--- config.mk ---
export PLATFORM = asap7
export DESIGN_NAME = sipo_frame_ctrl
export DESIGN_NICKNAME = d
export VERILOG_FILES = /design/src/rtl/sipo_frame_pkg.sv /design/src/rtl/sipo_shift_core.sv /design/src/rtl/sipo_frame_ctrl.sv
export SDC_FILE = /design/constraint.sdc
export NUM_CORES = 1
export LEC_CHECK = 0
export BUFFER_PORTS_ARGS = -buffer_cell BUFx2_ASAP7_75t_R
export CAP_MARGIN = 15
export CORE_MARGIN = 1
export CORE_UTILIZATION = 40
export CORNER = TC
export DETAILED_ROUTE_END_ITERATION = 12
export GPL_TIMING_DRIVEN = 0
export RECOVER_POWER = 50
export SLEW_MARGIN = 25
export SYNTH_ARGS = -nofsm -noshare
export SYNTH_HDL_FRONTEND = slang
export SYNTH_SLANG_ARGS = --single-unit
--- constraint.sdc ---
# times in ps, capacitances in fF
create_clock -name clk -period 280 [get_ports clk]
set_clock_uncertainty 20 [all_clocks]
set_input_delay 28 -clock clk [delete_from_list [all_inputs] [get_ports clk]]
set_output_delay 28 -clock clk [all_outputs]
set_load 1 [all_outputs]
--- src/rtl/sipo_frame_pkg.sv ---
// Shared definitions for the serial-frame capture controller.
// State encodings and the parity helper used when SIPO_FRAME_PARITY_EN is defined.
package sipo_frame_pkg;

  typedef enum logic [1:0] {
    IDLE   = 2'd0,
    SHIFT  = 2'd1,
    PARITY = 2'd2
  } sipo_state_e;

  localparam logic [1:0] ST_IDLE   = 2'd0;
  localparam logic [1:0] ST_SHIFT  = 2'd1;
  localparam logic [1:0] ST_PARITY = 2'd2;

  // Even parity check: 1 when data plus parity bit has an odd number of ones.
  function automatic logic even_par_err(input logic [31:0] data, input logic pbit);
    return ^{data, pbit};
  endfunction

endpackage

--- src/rtl/sipo_shift_core.sv ---
// WIDTH-bit right-shifting serial-in register: new bit enters the MSB,
// with a shift enable and a synchronous clear.
module sipo_shift_core #(
  parameter int WIDTH = 4
) (
  input  logic             clk,
  input  logic             rst,
  input  logic             i_clr,
  input  logic             i_shift,
  input  logic             i_si,
  output logic [WIDTH-1:0] o_q
);

  logic [WIDTH-1:0] r_q;

  // Shift register state; clear takes priority over shift.
  always_ff @(posedge clk) begin
    if (!rst) begin
      r_q <= {WIDTH{1'b0}};
    end else if (i_clr) begin
      r_q <= {WIDTH{1'b0}};
    end else if (i_shift) begin
      r_q <= {i_si, r_q[WIDTH-1:1]};
    end else begin
      r_q <= r_q;
    end
  end

  assign o_q = r_q;

endmodule

--- src/rtl/sipo_frame_ctrl.sv ---
// Serial frame capture: start bit, WIDTH data bits (LSB first), optional even
// parity bit when SIPO_FRAME_PARITY_EN is defined; word presented over valid/ready.
module sipo_frame_ctrl
  import sipo_frame_pkg::*;
#(
  parameter int WIDTH = 4
) (
  input  logic             clk,
  input  logic             rst,
  input  logic             si,
  input  logic             en,
  output logic [WIDTH-1:0] po,
  output logic             po_valid,
  input  logic             po_ready,
  output logic             busy,
  output logic             overrun,
  input  logic             ovr_clr
`ifdef SIPO_FRAME_PARITY_EN
  ,
  output logic             parity_err
`endif
);

  localparam int CW = $clog2(WIDTH);
  localparam logic [CW-1:0] LAST = CW'(WIDTH - 1);

  logic [1:0]       r_state;
  logic [1:0]       w_state_nxt;
  logic [CW-1:0]    r_bitcnt;
  logic [WIDTH-1:0] w_q;
  logic [WIDTH-1:0] w_word;
  logic             w_start;
  logic             w_shift;
  logic             w_last;
  logic             w_done;
  logic             w_accept;
  logic             w_load;
  logic             w_drop;

  assign w_start = en && !si && (r_state == ST_IDLE);
  assign w_shift = en && (r_state == ST_SHIFT);
  assign w_last  = w_shift && (r_bitcnt == LAST);

`ifdef SIPO_FRAME_PARITY_EN
  // The last data bit is already in the core; this edge samples the parity bit.
  assign w_done = en && (r_state == ST_PARITY);
  assign w_word = w_q;
`else
  // Load the word including the bit being sampled on this edge.
  assign w_done = w_last;
  assign w_word = {si, w_q[WIDTH-1:1]};
  logic w_unused_lsb;
  assign w_unused_lsb = w_q[0];
`endif

  assign w_accept = po_valid && po_ready;
  assign w_load   = w_done && (!po_valid || po_ready);
  assign w_drop   = w_done && po_valid && !po_ready;

  sipo_shift_core #(.WIDTH(WIDTH)) u_core (
    .clk     (clk),
    .rst     (rst),
    .i_clr   (w_start),
    .i_shift (w_shift),
    .i_si    (si),
    .o_q     (w_q)
  );

  // Frame sequencing next state.
  always_comb begin
    w_state_nxt = r_state;
    case (r_state)
      ST_IDLE: begin
        if (w_start) w_state_nxt = ST_SHIFT;
        else         w_state_nxt = ST_IDLE;
      end
      ST_SHIFT: begin
`ifdef SIPO_FRAME_PARITY_EN
        if (w_last) w_state_nxt = ST_PARITY;
        else        w_state_nxt = ST_SHIFT;
`else
        if (w_last) w_state_nxt = ST_IDLE;
        else        w_state_nxt = ST_SHIFT;
`endif
      end
`ifdef SIPO_FRAME_PARITY_EN
      ST_PARITY: begin
        if (en) w_state_nxt = ST_IDLE;
        else    w_state_nxt = ST_PARITY;
      end
`endif
      default: w_state_nxt = ST_IDLE;
    endcase
  end

  // FSM, bit counter, holding register and overrun flag.
  always_ff @(posedge clk) begin
    if (!rst) begin
      r_state  <= ST_IDLE;
      r_bitcnt <= {CW{1'b0}};
      busy     <= 1'b0;
      po       <= {WIDTH{1'b0}};
      po_valid <= 1'b0;
      overrun  <= 1'b0;
    end else begin
      r_state <= w_state_nxt;
      busy    <= (w_state_nxt != ST_IDLE);

      if (w_start || w_last) r_bitcnt <= {CW{1'b0}};
      else if (w_shift)      r_bitcnt <= r_bitcnt + CW'(1);
      else                   r_bitcnt <= r_bitcnt;

      if (w_load) begin
        po       <= w_word;
        po_valid <= 1'b1;
      end else if (w_accept) begin
        po_valid <= 1'b0;
      end else begin
        po_valid <= po_valid;
      end

      // A drop in the same cycle as a clear leaves the flag set.
      if (w_drop)       overrun <= 1'b1;
      else if (ovr_clr) overrun <= 1'b0;
      else              overrun <= overrun;
    end
  end

`ifdef SIPO_FRAME_PARITY_EN
  // Parity status travels with po; dropped frames leave it untouched.
  always_ff @(posedge clk) begin
    if (!rst) begin
      parity_err <= 1'b0;
    end else if (w_load) begin
      parity_err <= even_par_err(32'(w_word), si);
    end else if (w_accept) begin
      parity_err <= 1'b0;
    end else begin
      parity_err <= parity_err;
    end
  end
`endif

endmodule
* After elaboration in Yosys (flattened, before gate mapping)
Cells that the tools add are included. W data, S select, Z words.
Cells by class: $add $sub $neg 1, eq/ne operators 2, mux-type cells 7, bitwise logic cells 1, reduce and logical (&&, ||, !) cells 19
Operators by type and width (count):
- $logic_and A1 B1 Y1 | 8
- $mux W1 | 6
- $reduce_bool A2 Y1 | 3
- $pmux W2 S2 | 1
- $reduce_or A2 Y1 | 2
- $logic_not A1 Y1 | 3
- $add A2 B1 Y2 const B | 1
- $eq A2 B1 Y1 const B | 1
- $eq A2 B2 Y1 const B | 1
- $logic_not A2 Y1 | 1
- $logic_or A1 B1 Y1 | 2
- $not A1 Y1 | 1
Word-level totals: register bits after elaboration 15, bits of input ports 6, output and inout bits 7, word-level logic and storage cells 37

* Longest topological paths before layout
Gate-level depths: netlist of run 1.
depth in word-level cells 6, mapped depth 4, depth with buffers taken out 3

* Hierarchy
A second synthesis of run 1 with hierarchy kept.
Unflattened totals: cell total of the unflattened synthesis 70, area total of the unflattened synthesis 8.763 um^2
Modules (own cells, without submodules):
- sipo_frame_ctrl | times used 1, cells an instance 50, area an instance 6.284 um^2, sequential area each 2.624 um^2
- sipo_shift_core | times used 1, cells an instance 20, area an instance 2.479 um^2, sequential area each 1.166 um^2

* Least setup slack after synthesis of run 1
OpenSTA, ideal clock, no wires.
path type register to register, from register r_bitcnt[1], to register po[1], library setup time 6.8 ps, data arrival time 174.5 ps, data required time 253.2 ps, slack 78.7 ps, stages on the path, launching flop included 4, path buffers 0, clock period less this slack 201.3 ps, path through DFFHQNx1 > OR2x2 > OR5x1 > OA211x2
On the way: cells in the longest elaborated chain, start to end 3
RTL lines:
- start: declaration | line sipo_frame_ctrl.sv:29 | logic [CW-1:0] r_bitcnt;
- start signal: assignment | line sipo_frame_ctrl.sv:100 | r_bitcnt <= {CW{1'b0}};
- start signal: assignment | line sipo_frame_ctrl.sv:109 | if (w_start || w_last) r_bitcnt <= {CW{1'b0}};
- start signal: assignment | line sipo_frame_ctrl.sv:110 | else if (w_shift) r_bitcnt <= r_bitcnt + CW'(1);
- $eq A2 B2 Y1 | line sipo_frame_ctrl.sv:42 | assign w_last = w_shift && (r_bitcnt == LAST);
- $logic_and A1 B1 Y1 | line sipo_frame_ctrl.sv:42
- $logic_and A1 B1 Y1 | line sipo_frame_ctrl.sv:57 | assign w_load = w_done && (!po_valid || po_ready);
- end signal: assignment | line sipo_frame_ctrl.sv:102 | po <= {WIDTH{1'b0}};
- end signal: assignment | line sipo_frame_ctrl.sv:114 | po <= w_word;
- end: declaration | line sipo_frame_ctrl.sv:12 | output logic [WIDTH-1:0] po,
Every way passes these cells. A chain may end at the register's enable or synchronous reset.

* Worst setup path after layout of run 1
from register busy, to output port busy
RTL lines:
- start: declaration | line sipo_frame_ctrl.sv:15 | output logic busy,
- start signal: assignment | line sipo_frame_ctrl.sv:107 | busy <= (w_state_nxt != ST_IDLE);
No word-level cell between the ends.

==> results of run 1 <==
-- cell families (layout without fill, tap and decap cells) --
kind of cell / count (synthesis) / in the layout / synth area share (%)
simple gates: 19 / 19 / 23.1
compound gates: 17 / 17 / 23.3
buf+inv: 16 / 34 / 11.1
flops: 12 / 12 / 42.4
-- power by group through the flow --
stage | logic [mW] | registers, mW | clock network (mW)
floorplan | 0.00663 | 0.0540 | 0
global placement | 0.00933 | 0.0541 | 0
detailed placement | 0.00935 | 0.0541 | 0
CTS | 0.0101 | 0.0520 | 0.0272
global route | 0.0102 | 0.0520 | 0.0284
finish | 0.00967 | 0.0520 | 0.0266
-- layer usage --
metal,wire [µm],vias up,global-route usage [%]
M7,0,-,0
M6,0,0,0
M1,-,259,-
M5,5,0,2.15
M4,13,9,2.20
M3,59,31,8.07
M2,56,298,10.1
-- stage by stage --
stage | worst slack (ps) | hold slack (ps) | cells | util (%) | area, µm²
2_1_floorplan | 78.7 | 11.1 | 64 | - | 8.25
3_3_place_gp | 72.7 | 41.3 | 107 | 51.6 | 9.99
3_5_place_dp | 72.6 | 41.5 | 107 | 51.6 | 9.99
4_1_cts | 67.8 | 2.99 | 114 | 54.2 | 10.5
5_1_grt | 39.8 | 3.63 | 114 | 53.9 | 10.4
6_report | 46.8 | 3.68 | 114 | 53.9 | 10.4
-- cells in the mapped netlist (all sizes together) --
library cell,instances
OA21,3
AO21,4
NAND2,1
DFFHQN,12
OA211,5
NOR3,1
OR5,4
NOR2,3
OA31,1
BUF,2
AOI21,4
AND4,3
INV,14
AND3,2
OR3,3
OR2,2
-- how the worst max path moves through the flow --
stage          depth (start not counted)                      from  slack [ps]                 end
6_report                               3           busy$_SDFF_PN0_          47                busy
3_3_place_gp                           3  r_bitcnt[1]$_SDFFE_PP0P_          73  po[1]$_SDFFE_PN0P_
3_5_place_dp                           3  r_bitcnt[1]$_SDFFE_PP0P_          73  po[3]$_SDFFE_PN0P_
5_1_grt                                3           busy$_SDFF_PN0_          40                busy
2_1_floorplan                          3  r_bitcnt[1]$_SDFFE_PP0P_          79  po[1]$_SDFFE_PN0P_
4_1_cts                                3  r_bitcnt[1]$_SDFFE_PP0P_          68  po[1]$_SDFFE_PN0P_
-- final cells by class --
class,instances,area [µm²],share of cell area [%]
Tap cell,32,0.933,8.94
Sequential cell,12,3.50,33.5
Multi-Input combinational cell,36,3.83,36.7
Inverter,14,0.642,6.15
Clock buffer,3,0.219,2.09
Buffer,2,0.219,2.09
Timing Repair Buffer,15,1.09,10.5
-- what timing repair did --
action | in CTS | in global routing
hold endpoints to repair | 5 | 0
hold buffers | 4 | 0
setup buffers | 0 | 0
resized for setup | 0 | 0
-- state kept, by name, indices dropped and copies added, names as in the netlist --
| register | cells |
|---|---|
| busy | 1 |
| overrun | 1 |
| po | 4 |
| po_valid | 1 |
| r_bitcnt | 2 |
| u_core.o_q | 3 |
==> impl_metrics.ini, run 1 <==
[timing]
period_minus_slack_ps = 233
slew-limit-headroom_pct = 83.8
worstMarginPinSlew_ps = 51.8
rsz0062_at_grt = no
hold_viol_final = 0
setup_violations = 0
finalCritPeriodShare_pct = 83.3
drv_slew = 0
fin_setup_tns_ps = 0
fmax_mhz = 4290

[global_routing]
grt_pass1_vias = 556
grt_max_degree = 11
grt_use_total_pct = 4.57
grt_pass1_wl_um = 245
gr-total-overflow = 0

[yosys]
syn_nets = 70
yosys_warnings = 1
synth.area.top_cells = DFFHQNx1, OA211x2, INVx1
netlist_instances = 64
avgSynthCellArea_um2 = 0.129
netlist_area_um2 = 8.25
yosysUniqueCellTypes = 20
synth_area_leader_cell = DFFHQNx1
seq_area_frac_synth_pct = 42.4
netlist.area_leader.share_pct = 42.4
ys_ff_latch = 12

[finish]
nNetsFinal = 90
num-fill-cells = 106
layout-drive-gt1-share_pct = 40.2
layout_common_cells = BUFx2, INVx1, DFFHQNx1, OA211x2
layout_commonest_cell = BUFx2
area_delta_synth_final_pct = 26.5
diodes = 0

[die]
core_area_um2 = 19.4
dieArea_um2 = 42.8
die_x_um = 6.54
die_h_um = 6.54
initial_utilization_pct = 42.6
fp-row-count = 16
design.portCount = 13

[cts]
clock_path_buffers = 2
cts_sinks = 12
numCtsBuffers = 3
htree_levels = 1
cts_tree = done
cts_root_buf = BUFx2
clk_pin_slew_ps = 22
clkLatencyLatePin_ps = 40

[power]
combinationalPowerShare_pct = 10.9
power_uw = 88.3
ir_drop_v = 0.00288
p_sw_uw = 21.7
pwr-share-seq_pct = 58.9
p_per_area_nw_per_um2 = 8460
pwr-share-clk_pct = 30.1
swShare_pct = 24.6
leakage_nw = 9.06
intPower_uw = 66.5

[placement]
numPortBuffers = 11
dpl.hpwl_um = 103
place_congestion = 0.460

[setup_path]
crit_fanout = 10
cp-start-kind = register
cp.required_ps = 232
worst_r2r_path_depth = 4
cpPeakStageDelay_ps = 51
r2r-end = po[1]$_SDFFE_PN0P_
cp.arrival_ps = 185
cp_cell_sequence = BUFx2 -> INVx1 -> BUFx2
critPathTopFamily = buffers and inverters
path_buf_inv = 3
reg2reg_from = busy$_SDFF_PN0_
worst_path_most_repeated_cell = BUFx2
slowest_stage = DFFHQNx1
cp-end-kind = output pin
reg2reg_setup_slack_ps = 55
crit_type = reg -> out

[worst_hold_path]
hold_path.class = in -> reg
holdPathEnd = u_core.o_q[3]$_SDFFE_PP0P_
hp-start = si
holdPathStages = 2

[drt]
wl_per_cell_um = 1.18
routed_via_density = 5.24
first_pass_iters = 2
finalWirelength_um = 135
vias = 597
drt_iter0_drc = 5
ant_nets = 0
drc_errors = 0

[run_status]
status = finished clean

[run]
cap_violations = 0
No activity file was read; power rests on OpenSTA's default activity.
==> run 2, diff against run 1 <==
==> constraint.sdc (replaced) <==
# times in ps, capacitances in fF
create_clock -name clk -period 187 [get_ports clk]
set_clock_uncertainty 20 [all_clocks]
set_input_delay 18.7 -clock clk [delete_from_list [all_inputs] [get_ports clk]]
set_output_delay 18.7 -clock clk [all_outputs]
set_load 1 [all_outputs]
==> run 2 against run 1 <==
- the flow now finishes with violations (setup timing)
- core utilization increased by 5.9 points
- first-iteration DRC count increased to 3.0 times the previous value
- non-clock buffer count increased by 8
- routed wire length increased by 8.1%
- flip-flop and latch count unchanged
- worst setup slack got worse by 56 ps
- sequential power increased by 49%
- hold slack got worse by 2.5 ps
- combinational power increased by 110%
- final cell count increased by 7.9%
- sequential share of layout area decreased by 3.3 points
- die area unchanged
- critical path type is now reg -> reg
- highest routed layer unchanged
==> impl_metrics.ini, run 2 (synthesis gave the netlist of run 1 again) <==
[timing]
fmax_mhz = 5100
slew-limit-headroom_pct = 84.3
worstMarginPinSlew_ps = 50.2
drv_slew = 0
rsz0062_at_grt = yes
setup_violations = 6
period_minus_slack_ps = 196
holdWs_ps = 1.14
finalCritPeriodShare_pct = 105
hold_viol_final = 0
worst_slack_ps = -9.03

[power]
pwr-share-seq_pct = 51.4
intPower_uw = 113
p_sw_uw = 37.7
combinationalPowerShare_pct = 13.7
pwr-share-clk_pct = 34.9
power_uw = 151
ir_drop_v = 0.00411
leakage_nw = 11.2
swShare_pct = 24.9
p_per_area_nw_per_um2 = 13000

[finish]
largest_reg_flops = 4
layout_commonest_cell = BUFx2
diodes = 0
fin_cells = 123
layout_common_cells = BUFx2, DFFHQNx1, INVx1, BUFx3, OA211x2
num-fill-cells = 119
layout-drive-gt1-share_pct = 49.5
area_delta_synth_final_pct = 40.5
nNetsFinal = 98
final_area_um2 = 11.6
regMostFlops = po

[setup_path]
cpPeakStageDelay_ps = 62
slowest_stage = DFFHQNx1
startpoint = r_bitcnt[1]$_SDFFE_PP0P_
cp.required_ps = 205
cp_cell_sequence = OR2x2 -> OR5x1 -> OA211x2
path_buf_inv = 0
reg2reg_from = r_bitcnt[1]$_SDFFE_PP0P_
cp.arrival_ps = 214
crit_fanout = 4
cp-end-kind = register
crit_type = reg -> reg
critPathTopFamily = simple AND/OR/NAND/NOR gates
cp-start-kind = register

[die]
dieArea_um2 = 42.8
core_area_um2 = 19.4
design.portCount = 13
initial_utilization_pct = 42.6
die_x_um = 6.54
fp-row-count = 16
die_h_um = 6.54

[global_routing]
gr-total-overflow = 0
grt_max_degree = 11
grt_use_total_pct = 4.94
grt_pass1_vias = 639
grt_pass1_wl_um = 267

[worst_hold_path]
hold_path.class = in -> reg
hp-start = rst

[run_status]
violations = setup timing
status = finished, violations left

[cts]
cts_root_buf = BUFx2
clkLatencyLatePin_ps = 42
numCtsBuffers = 3
cts_tree = done
htree_levels = 1
clock_path_buffers = 2
cts_sinks = 12
clk_pin_slew_ps = 23

[drt]
ant_nets = 0
finalWirelength_um = 146
routed_via_density = 5.31
first_pass_iters = 2
drt_iter0_drc = 15
vias = 653
drc_errors = 0
wl_per_cell_um = 1.19

[placement]
post-place-ws_ps = -20.6
dpl.hpwl_um = 108
numPortBuffers = 11
post-place-cells = 107
place_congestion = 0.485
place_area_um2 = 9.99

[run]
cap_violations = 0
run 2: changes by cell type in the layout (fill, tap and decap cells not counted):
cell     change
BUFx6f       +3
BUFx3        +6
BUFx4f       +1
INVx6        +1
BUFx2        -1
NAND2x1      -1
INVx2        +1
NAND2x2      +1
INVx1        -2
run 2: tightest hold or removal path, cell delays in order:
cell and delay [ps]:
BUFx2 15, BUFx2 25, OA21x2 20
run 2: final timing paths:
kind              slack [ps]  depth (start not counted)                          to
hold reg to reg           47                          2  u_core.o_q[1]$_SDFFE_PP0P_
hold / removal             1                          3        overrun$_SDFFE_PN0P_
setup reg to reg          -9                          3          po[0]$_SDFFE_PN0P_
setup / recovery          -9                          3          po[0]$_SDFFE_PN0P_
run 2: per-layer routing:
layer  vias up  routed length [µm]  GRT usage, %
M7           -                   0             0
M6           0                   0             0
M5           0                   4          2.15
M4          10                   9          2.00
M3          26                  67          9.05
M2         341                  65          11.0
M1         276                   -             -
run 2: metrics by stage:
step | setup TNS, ps | util (%)
after floorplan | -53.1 | -
after global placement | -80.3 | 51.6
after detailed placement | -83.4 | 51.6
after CTS | -49.6 | 59.3
after global routing | -73.7 | 59.9
final | -36.4 | 59.9
run 2: power groups by stage:
stage / Combinational (mW) / Sequential, mW / Clock, mW
after CTS: 0.0206 / 0.0776 / 0.0528
after global placement: 0.0139 / 0.0810 / 0
after global routing: 0.0217 / 0.0777 / 0.0550
final: 0.0206 / 0.0776 / 0.0527
after detailed placement: 0.0140 / 0.0810 / 0
after floorplan: 0.00993 / 0.0809 / 0
run 2: layout make-up:
class	instances	area, µm²	area share (%)
plain buffers	2	0.292	2.52
flip-flops and latches	12	3.50	30.2
multi-input cells	36	3.89	33.6
clock buffers	4	0.335	2.89
well taps	32	0.933	8.05
inverters	14	0.729	6.29
repair buffers	23	1.91	16.5
run 2: timing repair:
item	in CTS	in global routing
endpoints found under the setup margin	6	7
hold endpoints to repair	8	0
hold buffers	5	0
gates resized for setup	6	1
setup buffers	6	1
pin swaps	6	13
==> run 3, diff against run 2 <==
==> constraint.sdc (replaced) <==
# times in ps, capacitances in fF
create_clock -name clk -period 195 [get_ports clk]
set_clock_uncertainty 20 [all_clocks]
set_input_delay 19.5 -clock clk [delete_from_list [all_inputs] [get_ports clk]]
set_output_delay 19.5 -clock clk [all_outputs]
set_load 1 [all_outputs]
==> run 3 against run 2 <==
- the run still ends with setup timing unresolved
- routed wire length rose by 1.4%
- worst setup slack improved by 6.2 ps
- cell area fell by 0.75%
- register-to-register slack improved by 6 ps
- critical path type unchanged
- critical endpoint is now po[3]$_SDFFE_PN0P_
==> impl_metrics.ini, run 3 (synthesis gave the netlist of run 1 again) <==
[run_status]
status = finished, violations left
violations = setup timing

[setup_path]
cp-end-kind = register
crit_type = reg -> reg
cp-start-kind = register
cp.arrival_ps = 216
cp.required_ps = 213
crit_fanout = 4

[timing]
worstMarginPinSlew_ps = 50.2
period_minus_slack_ps = 198
worst_slack_ps = -2.83
finalCritPeriodShare_pct = 101
fmax_mhz = 5050
fin_setup_tns_ps = -4.46
slew-limit-headroom_pct = 84.3
drv_slew = 0
setup_violations = 3
hold_viol_final = 0
rsz0062_at_grt = yes

[die]
dieArea_um2 = 42.8
design.portCount = 13
fp-row-count = 16
die_h_um = 6.54
core_area_um2 = 19.4
initial_utilization_pct = 42.6
die_x_um = 6.54

[cts]
htree_levels = 1
cts_sinks = 12
cts_root_buf = BUFx2
clock_path_buffers = 2
cts_tree = done
clk_pin_slew_ps = 24
clkLatencyLatePin_ps = 42
numCtsBuffers = 3

[drt]
wl_per_cell_um = 1.20
routed_via_density = 5.39
routed.top_layer = M5
ant_nets = 0
wl_m3_um = 67
drt_iter0_drc = 15
dr_wl_m4_um = 8
wl_m2_um = 68
vias = 663
drc_errors = 0
first_pass_iters = 2
finalWirelength_um = 148

[global_routing]
grt_use_total_pct = 4.87
grt_pass1_vias = 639
grt_pass1_wl_um = 265
grt_max_degree = 11
gr-total-overflow = 0

[finish]
fin_cells = 123
layout_common_cells = BUFx2, INVx1, DFFHQNx1, BUFx3, OA211x2
seqCellArea_um2 = 3.50
layout_commonest_cell = BUFx2
diodes = 0
largest_reg_flops = 4
num-fill-cells = 121
nNetsFinal = 98
multiInputGateArea_um2 = 3.89
regMostFlops = po
area_delta_synth_final_pct = 39.4
layout-drive-gt1-share_pct = 48.4

[power]
ir_drop_v = 0.00396
leakage_nw = 11.1
pwr-share-clk_pct = 35.2
p_per_area_nw_per_um2 = 12500
pwr-share-seq_pct = 51.6
combinationalPowerShare_pct = 13.2
swShare_pct = 25.0
p_sw_uw = 36.1
intPower_uw = 108

[run]
cap_violations = 0

[worst_hold_path]
hold_path.class = in -> reg

[placement]
post-place-cells = 107
post-place-ws_ps = -12.6
numPortBuffers = 11
dpl.hpwl_um = 108
place_congestion = 0.485
==> run 3: changes by cell type in the layout (fill, tap and decap cells not counted) <==
cell,delta
INVx2,-1
BUFx3,+1
INVx1,+1
INVx6,-1
INVx5,+1
BUFx6f,-1
==> run 3: final cells by class <==
type / count / area share [%]
plain buffers: 2 / 2.53
clock buffers: 4 / 2.92
inverters: 14 / 6.08
multi-input cells: 36 / 33.8
flip-flops and latches: 12 / 30.4
well taps: 32 / 8.11
repair buffers: 23 / 16.1
==> run 3: path summary, 6_finish.rpt <==
check,end,slack [ps],depth (start not counted),start
setup / recovery,po[3]$_SDFFE_PN0P_,-3,3,r_bitcnt[1]$_SDFFE_PP0P_
hold / removal,overrun$_SDFFE_PN0P_,2,3,rst
setup reg to reg,po[3]$_SDFFE_PN0P_,-3,3,r_bitcnt[1]$_SDFFE_PP0P_
hold reg to reg,u_core.o_q[1]$_SDFFE_PP0P_,47,2,u_core.o_q[1]$_SDFFE_PP0P_
==> run 3: power by group through the flow <==
stage               clock, mW  combinational, mW  sequential, mW
global route           0.0527             0.0199          0.0745
detailed placement          0             0.0135          0.0777
global placement            0             0.0133          0.0777
floorplan                   0            0.00952          0.0776
CTS                    0.0506             0.0175          0.0744
finish                 0.0508             0.0190          0.0744
==> run 3: metrics by stage <==
stage                     hold slack [ps]  utilization [%]  instance area (µm²)  power [mW]
after floorplan                      2.59                -                 8.25      0.0871
after global placement               32.9             51.6                 9.99      0.0910
after detailed placement             32.6             51.6                 9.99      0.0911
after CTS                            2.06             57.8                 11.2       0.143
after global routing                 1.80             59.4                 11.5       0.147
final                                2.06             59.4                 11.5       0.144
==> run 3: critical path: stages, from the launching register on <==
cell,delay [ps]
DFFHQNx1,62
OR2x2,33
OR5x1,41
OA211x2,38
==> run 3: metal layers <==
metal / global-route usage [%] / vias up
M5: 1.84 / 0
M6: 0 / 0
M4: 2.00 / 11
M1: - / 276
M7: 0 / -
M3: 8.82 / 20
M2: 11.2 / 356
==> run 3: timing repair <==
action                     in CTS  in global routing
setup buffers                   5                  2
hold buffers                    5                  0
hold endpoints to repair        8                  0
pin swaps                       4                 10
setup endpoints to repair       5                  7
resized for setup               1                  3
